[src/rtl/mem_port_arbiter_if.sv]
// mem_port_arbiter_if: bundles the fetch port, data port, memory port and the
// status outputs of mem_port_arbiter.
//   slave  : arbiter view (takes requests and memory responses, drives the rest)
//   master : environment view (pipeline requesters plus the memory)
interface mem_port_arbiter_if;
  // fetch port
  logic        if_req;
  logic [31:0] if_addr;
  logic [31:0] if_rdata;
  logic        if_ack;
  // data port
  logic        dm_req;
  logic        dm_we;
  logic [31:0] dm_addr;
  logic [31:0] dm_wdata;
  logic [31:0] dm_rdata;
  logic        dm_ack;
  // memory port
  logic        mem_req;
  logic        mem_we;
  logic [31:0] mem_addr;
  logic [31:0] mem_wdata;
  logic [31:0] mem_rdata;
  logic        mem_ready;
  // status
  logic        stall_if;
  logic        stall_mem;
  logic        err_timeout;

  modport slave (
    input  if_req, if_addr, dm_req, dm_we, dm_addr, dm_wdata, mem_rdata, mem_ready,
    output if_rdata, if_ack, dm_rdata, dm_ack, mem_req, mem_we, mem_addr, mem_wdata,
           stall_if, stall_mem, err_timeout
  );

  modport master (
    output if_req, if_addr, dm_req, dm_we, dm_addr, dm_wdata, mem_rdata, mem_ready,
    input  if_rdata, if_ack, dm_rdata, dm_ack, mem_req, mem_we, mem_addr, mem_wdata,
           stall_if, stall_mem, err_timeout
  );
endinterface

[src/rtl/mem_port_arbiter.sv]
// mem_port_arbiter: arbitrates a single-port unified memory between the IF
// fetch port and the MEM load/store port. Each grant is a latched multi-cycle
// transaction ending in a one-cycle ack. Data accesses win, but after DM_BURST
// consecutive data grants with a fetch pending, the fetch is served.
// Ports:
//   clk  - CPU clock
//   rstn - asynchronous active-low reset
//   bus  - mem_port_arbiter_if.slave (fetch, data, memory ports, stalls, err_timeout)
// Parameters:
//   MAX_WAIT - cycles a transaction waits for mem_ready before it is aborted
//   DM_BURST - max consecutive data grants while a fetch is pending
module mem_port_arbiter #(
  parameter int unsigned MAX_WAIT = 255,
  parameter int unsigned DM_BURST = 4
) (
  input  logic               clk,
  input  logic               rstn,
  mem_port_arbiter_if.slave  bus
);

  localparam int unsigned BW = $clog2(DM_BURST + 1);
  localparam int unsigned WW = $clog2(MAX_WAIT + 1);
  localparam logic [BW-1:0] BURST_MAX = BW'(DM_BURST);
  localparam logic [WW-1:0] WAIT_MAX  = WW'(MAX_WAIT);

  typedef enum logic [1:0] {IDLE, BUSY_IF, BUSY_DM, DONE} state_t;

  state_t        state;
  logic [BW-1:0] burst_cnt;
  logic [WW-1:0] wait_cnt;
  logic          mem_req_q;
  logic          mem_we_q;
  logic [31:0]   mem_addr_q;
  logic [31:0]   mem_wdata_q;
  logic [31:0]   if_rdata_q;
  logic [31:0]   dm_rdata_q;
  logic          if_ack_q;
  logic          dm_ack_q;
  logic          err_q;

  always_ff @(posedge clk or negedge rstn) begin
    if (!rstn) begin
      state       <= IDLE;
      burst_cnt   <= '0;
      wait_cnt    <= '0;
      mem_req_q   <= 1'b0;
      mem_we_q    <= 1'b0;
      mem_addr_q  <= '0;
      mem_wdata_q <= '0;
      if_rdata_q  <= '0;
      dm_rdata_q  <= '0;
      if_ack_q    <= 1'b0;
      dm_ack_q    <= 1'b0;
      err_q       <= 1'b0;
    end else begin
      if_ack_q <= 1'b0;
      dm_ack_q <= 1'b0;
      case (state)
        IDLE: begin
          if (!bus.if_req) burst_cnt <= '0;
          if (bus.dm_req && (!bus.if_req || burst_cnt < BURST_MAX)) begin
            // only contended data grants count towards the burst limit
            if (bus.if_req) burst_cnt <= burst_cnt + 1'b1;
            state       <= BUSY_DM;
            mem_req_q   <= 1'b1;
            mem_we_q    <= bus.dm_we;
            mem_addr_q  <= bus.dm_addr;
            mem_wdata_q <= bus.dm_wdata;
            wait_cnt    <= '0;
          end else if (bus.if_req) begin
            burst_cnt   <= '0;
            state       <= BUSY_IF;
            mem_req_q   <= 1'b1;
            mem_we_q    <= 1'b0;
            mem_addr_q  <= bus.if_addr;
            mem_wdata_q <= '0;
            wait_cnt    <= '0;
          end
        end
        BUSY_IF, BUSY_DM: begin
          // the ack is raised on the same edge that enters DONE, so it is
          // visible for exactly the DONE cycle
          if (bus.mem_ready || wait_cnt == WAIT_MAX) begin
            mem_req_q <= 1'b0;
            state     <= DONE;
            if (!bus.mem_ready) err_q <= 1'b1;
            if (state == BUSY_IF) begin
              if_rdata_q <= bus.mem_ready ? bus.mem_rdata : '0;
              if_ack_q   <= 1'b1;
            end else begin
              dm_rdata_q <= bus.mem_ready ? bus.mem_rdata : '0;
              dm_ack_q   <= 1'b1;
            end
          end else begin
            wait_cnt <= wait_cnt + 1'b1;
          end
        end
        DONE:    state <= IDLE;
        default: state <= IDLE;
      endcase
    end
  end

  assign bus.mem_req     = mem_req_q;
  assign bus.mem_we      = mem_we_q;
  assign bus.mem_addr    = mem_addr_q;
  assign bus.mem_wdata   = mem_wdata_q;
  assign bus.if_rdata    = if_rdata_q;
  assign bus.dm_rdata    = dm_rdata_q;
  assign bus.if_ack      = if_ack_q;
  assign bus.dm_ack      = dm_ack_q;
  assign bus.err_timeout = err_q;
  assign bus.stall_if    = bus.if_req & ~if_ack_q;
  assign bus.stall_mem   = bus.dm_req & ~dm_ack_q;

endmodule

[src/flat_wrapper.sv]
// flat-port wrapper written by rule: the top's interface ports become plain ports
module mem_port_arbiter_flat 
#(
  parameter int unsigned MAX_WAIT = 255,
  parameter int unsigned DM_BURST = 4
)
  (clk, rstn, bus_if_req, bus_if_addr, bus_dm_req, bus_dm_we, bus_dm_addr, bus_dm_wdata, bus_mem_rdata, bus_mem_ready, bus_if_rdata, bus_if_ack, bus_dm_rdata, bus_dm_ack, bus_mem_req, bus_mem_we, bus_mem_addr, bus_mem_wdata, bus_stall_if, bus_stall_mem, bus_err_timeout);
  mem_port_arbiter_if bus_i ();
  input  logic clk;
  input  logic rstn;
  input wire logic [$bits(bus_i.if_req)-1:0] bus_if_req;
  input wire logic [$bits(bus_i.if_addr)-1:0] bus_if_addr;
  input wire logic [$bits(bus_i.dm_req)-1:0] bus_dm_req;
  input wire logic [$bits(bus_i.dm_we)-1:0] bus_dm_we;
  input wire logic [$bits(bus_i.dm_addr)-1:0] bus_dm_addr;
  input wire logic [$bits(bus_i.dm_wdata)-1:0] bus_dm_wdata;
  input wire logic [$bits(bus_i.mem_rdata)-1:0] bus_mem_rdata;
  input wire logic [$bits(bus_i.mem_ready)-1:0] bus_mem_ready;
  output wire logic [$bits(bus_i.if_rdata)-1:0] bus_if_rdata;
  output wire logic [$bits(bus_i.if_ack)-1:0] bus_if_ack;
  output wire logic [$bits(bus_i.dm_rdata)-1:0] bus_dm_rdata;
  output wire logic [$bits(bus_i.dm_ack)-1:0] bus_dm_ack;
  output wire logic [$bits(bus_i.mem_req)-1:0] bus_mem_req;
  output wire logic [$bits(bus_i.mem_we)-1:0] bus_mem_we;
  output wire logic [$bits(bus_i.mem_addr)-1:0] bus_mem_addr;
  output wire logic [$bits(bus_i.mem_wdata)-1:0] bus_mem_wdata;
  output wire logic [$bits(bus_i.stall_if)-1:0] bus_stall_if;
  output wire logic [$bits(bus_i.stall_mem)-1:0] bus_stall_mem;
  output wire logic [$bits(bus_i.err_timeout)-1:0] bus_err_timeout;
  assign bus_i.if_req = bus_if_req;
  assign bus_i.if_addr = bus_if_addr;
  assign bus_i.dm_req = bus_dm_req;
  assign bus_i.dm_we = bus_dm_we;
  assign bus_i.dm_addr = bus_dm_addr;
  assign bus_i.dm_wdata = bus_dm_wdata;
  assign bus_i.mem_rdata = bus_mem_rdata;
  assign bus_i.mem_ready = bus_mem_ready;
  assign bus_if_rdata = bus_i.if_rdata;
  assign bus_if_ack = bus_i.if_ack;
  assign bus_dm_rdata = bus_i.dm_rdata;
  assign bus_dm_ack = bus_i.dm_ack;
  assign bus_mem_req = bus_i.mem_req;
  assign bus_mem_we = bus_i.mem_we;
  assign bus_mem_addr = bus_i.mem_addr;
  assign bus_mem_wdata = bus_i.mem_wdata;
  assign bus_stall_if = bus_i.stall_if;
  assign bus_stall_mem = bus_i.stall_mem;
  assign bus_err_timeout = bus_i.err_timeout;
  mem_port_arbiter #(.MAX_WAIT(MAX_WAIT), .DM_BURST(DM_BURST)) u_core (.clk(clk), .rstn(rstn), .bus(bus_i));
endmodule
[config.mk]
export PLATFORM = asap7
export DESIGN_NAME = mem_port_arbiter_flat
export DESIGN_NICKNAME = d
export VERILOG_FILES = /design/src/rtl/mem_port_arbiter_if.sv /design/src/rtl/mem_port_arbiter.sv /design/src/flat_wrapper.sv
export SDC_FILE = /design/constraint.sdc
export NUM_CORES = 1
export LEC_CHECK = 0
export ABC_AREA = 1
export BUFFER_PORTS_ARGS = -buffer_cell BUFx2_ASAP7_75t_R
export CAP_MARGIN = 25
export CORE_UTILIZATION = 45
export CORNER = TC
export CTS_CLUSTER_SIZE = 12
export DETAILED_ROUTE_END_ITERATION = 8
export HOLD_SLACK_MARGIN = 3.0
export PLACE_DENSITY_LB_ADDON = 0.3
export SYNTH_ARGS = -nofsm -noshare
export SYNTH_HDL_FRONTEND = slang
export SYNTH_SLANG_ARGS = --single-unit
[constraint.sdc]
# times in ps, capacitances in fF
create_clock -name clk -period 250 [get_ports clk]
set_input_delay 12.5 -clock clk [delete_from_list [all_inputs] [get_ports clk]]
set_output_delay 12.5 -clock clk [all_outputs]
set_load 5 [all_outputs]
==> impl_metrics.yaml <==
detailed_routing:
  wl_per_cell_um: 1.99
  ant_nets: 0
  dr_total_vias: 10700
  wl_um: 3370
  drt-initial-drc-count: 244
  drc: 0
  dr.pass1.iters: 4
  vias_per_cell: 6.29
timing:
  fmax_mhz: 4010
  finClkSkew_ps: 5.31
  setup_viol: 0
  rsz0062_at_grt: "yes"
  period_share_pct: 99.7
  period_minus_slack_ps: 249
  max_slew.worst_pin.slew_ps: 127
  slew_violations: 0
  timing.hold.ws_ps: 6.07
  hold_viol: 0
  slew_headroom_pct: 60.4
finish:
  num-nets-final: 1706
  nFillCells: 968
  n_antenna_cell: 0
  final_cells: 1696
  final_core_util_pct: 74.3
  drive_above_1_share_pct: 52.8
  area_growth_pct: 63.7
logic_synthesis:
  synth_top_area_share_pct: 53.1
  syn_area_sq_um: 104
  synth.distinct_cells: 25
  yosys.area.top_type: "DFFASRHQNx1"
  synthArstFlopShare_pct: 100
  syn_inst: 742
  synth_area_leaders: "DFFASRHQNx1 (53%), OAI21x1 (8.3%), INVx1 (7.6%)"
  avgSynthCellArea_sq_um: 0.140
  synthMostInstantiatedCell: "INVx1"
  ys_warn_count: 1
  synth_seq_cells: 146
  seq_area_frac_synth_pct: 53.1
  synth_common_cells: "INVx1 (180), DFFASRHQNx1 (146), OAI21x1 (74)"
  ys.flop_type: "DFFASRHQNx1"
die:
  fp.dieH_um: 17.2
  rows: 56
  boundaryPins: 269
  die_area_sq_um: 296
  core_sq_um: 229
  initial_core_util_pct: 45.4
  die_w_um: 17.2
worst_setup_path:
  r2r_slack_ps: 0.7
  slowest_delay_ps: 73
  worstPathCellList: "BUFx3 > INVx3 > NAND2x2 > AND2x4 > OAI21x1 > BUFx6f > NOR2x1 > AOI21x1"
  crit_fanout: 5
  critPathRequiredTime_ps: 313
  worstSetupStartpointType: "register"
  critPathCaptureType: "register"
  rr_worst_depth: 8
  crit_arrival_ps: 312
  crit_slowest_cell: "DFFASRHQNx1"
  reg2reg_from: "u_core.state[0]$_DFFE_PN0P_"
  rr_endpoint: "u_core.wait_cnt[6]$_DFFE_PN0P_"
  critPathKind: "register to register"
global_route:
  grt_max_degree: 66
  grt_usage_pct: 11.7
  first_global_vias: 9238
  grt.overflow.total: 0
  grt_pass1_wl_um: 4540
power:
  peakVddDrop_mv: 9.45
  powerDensity_mw_per_mm2: 25100
  p_leak_nw: 126
  totalPowerFinal_mw: 4.27
clock_network:
  cts.sinks: 146
  htree_levels: 4
  clk_pin_slew_ps: 16
  cts_root_buffer: "BUFx4"
  cts_inserted_buffers: 17
  clk_latency_ps: 84
  cts_buffer_depth: 2
  cts_tree: "done"
placed_design:
  numPortBuffers: 268
  place_inst: 1262
  hpwl_um: 1850
  gp_congestion: 0.553
min_path:
  min_to: "u_core.bus.mem_addr[8]$_DFFE_PN0P_"
  whs_path_depth: 5
  hold_class: "input pin to register"
  hold_start: "bus_if_addr[8]"
run:
  cap_viol_max_count: 0
run_status:
  outcome: "finished, final reports clean"
-- where the power goes --
group          switching (mW)  internal (mW)  total, mW
clock network           0.302          0.312      0.614
registers               0.188           1.13       1.32
logic                    1.39          0.957       2.34
total                    1.88           2.40       4.27
-- per-layer routing --
| metal | vias to the layer above | track usage (%) | wire length [um] |
|---|---|---|---|
| M3 | 1071 | 24.0 | 1730 |
| M1 | 3849 | - | - |
| M4 | 183 | 4.27 | 477 |
| M2 | 5558 | 25.3 | 994 |
| M5 | 2 | 3.86 | 168 |
| M7 | - | 0 | 3 |
| M6 | 2 | 0 | 1 |
-- cells by family (layout without fill, tap and decap cells) --
group | after synthesis | after routing | synth area share (%)
buf+inv | 228 | 925 | 11.1
compound gates | 188 | 188 | 20.0
simple gates | 179 | 179 | 15.7
flops | 146 | 146 | 53.1
other cells | 1 | 146 | 0.0420
-- sequential cells by signal (all words and copies together) (netlist names) --
register and cells:
u_core.bus.err_timeout 1, u_core.burst_cnt 3, u_core.state 2, u_core.bus.mem_wdata 32
u_core.bus.dm_rdata 32, u_core.bus.mem_we 1, u_core.bus.mem_addr 32, u_core.wait_cnt 8
u_core.bus.if_rdata 32, u_core.bus.mem_req 1, u_core.bus.if_ack 1, u_core.bus.dm_ack 1
-- critical path: cells and delay by family (launching register included) --
kind | cells | cell delay (ps)
AND/OR/NAND/NOR | 3 | 46
AO/OA/AOI/OAI | 2 | 37
flip-flops | 1 | 73
buffers and inverters | 3 | 69
-- through the flow --
step           area [sq um]  setup WS, ps  TNS (ps)
2_1_floorplan           111         -25.7      -949
3_3_place_gp            135         -1.55     -13.1
5_1_grt                 171         -8.29      -167
3_5_place_dp            135         -6.47      -107
6_report                171         0.659         0
4_1_cts                 159          1.53         0
-- cell usage in the layout (no fill, tap or decap) --
cell	netlist	routed
TIEHIx1	1	146
BUFx6f	1	14
OR2x2	1	1
OR3x1	68	68
BUFx2	36	656
AND3x1	36	36
INVx4	0	3
INVx5	0	2
NAND2x2	6	6
OAI22x1	2	2
OA21x2	3	3
INVx6	0	1
AND2x2	39	38
BUFx12	0	1
NAND2x1	9	9
NOR2x1	14	9
BUFx10	0	19
NOR3x1	1	1
AO21x1	70	70
AOI21x1	7	7
DFFASRHQNx1	146	146
BUFx3	5	33
BUFx12f	0	2
INVx2	3	4
OA22x2	32	32
AND2x4	0	1
INVx1	180	178
OAI21x1	74	74
BUFx4	0	3
NAND3x1	1	1
NOR2x2	4	9
INVx3	1	5
CKINVDCx5p33	0	4
-- cell type report --
type	count	area (sq um)	area share, %
Sequential cell	146	55.3	32.5
Clock inverter	13	2.07	1.21
Inverter	184	8.18	4.80
Clock buffer	18	3.44	2.02
Timing Repair Buffer	710	54.3	31.8
Tap cell	112	3.27	1.92
Tie cell	146	6.39	3.75
Multi-Input combinational cell	367	37.6	22.0
-- how the worst max path moves through the flow --
stage / startpoint / slack [ps] / depth (start not counted) / endpoint
after CTS: u_core.state[0]$_DFFE_PN0P_ / 2 / 7 / u_core.bus.if_rdata[22]$_DFFE_PN0P_
final: u_core.state[0]$_DFFE_PN0P_ / 0.7 / 8 / u_core.wait_cnt[6]$_DFFE_PN0P_
after detailed placement: u_core.state[0]$_DFFE_PN0P_ / -6 / 7 / u_core.bus.if_rdata[19]$_DFFE_PN0P_
after global routing: u_core.state[0]$_DFFE_PN0P_ / -8 / 7 / u_core.bus.if_rdata[22]$_DFFE_PN0P_
after floorplan: u_core.state[1]$_DFFE_PN0P_ / -26 / 7 / u_core.wait_cnt[0]$_DFFE_PN0P_
after global placement: u_core.state[0]$_DFFE_PN0P_ / -2 / 7 / u_core.bus.if_rdata[26]$_DFFE_PN0P_
-- timing repair --
action | CTS | global route
endpoints found under the hold margin | 282 | 66
pin swaps | 0 | 4
endpoints found under the setup margin | 21 | 108
setup buffers | 0 | 13
hold buffers | 259 | 129
gates resized for setup | 1 | 17
gates cloned | 0 | 2
Power figures use the tool's default switching activity.
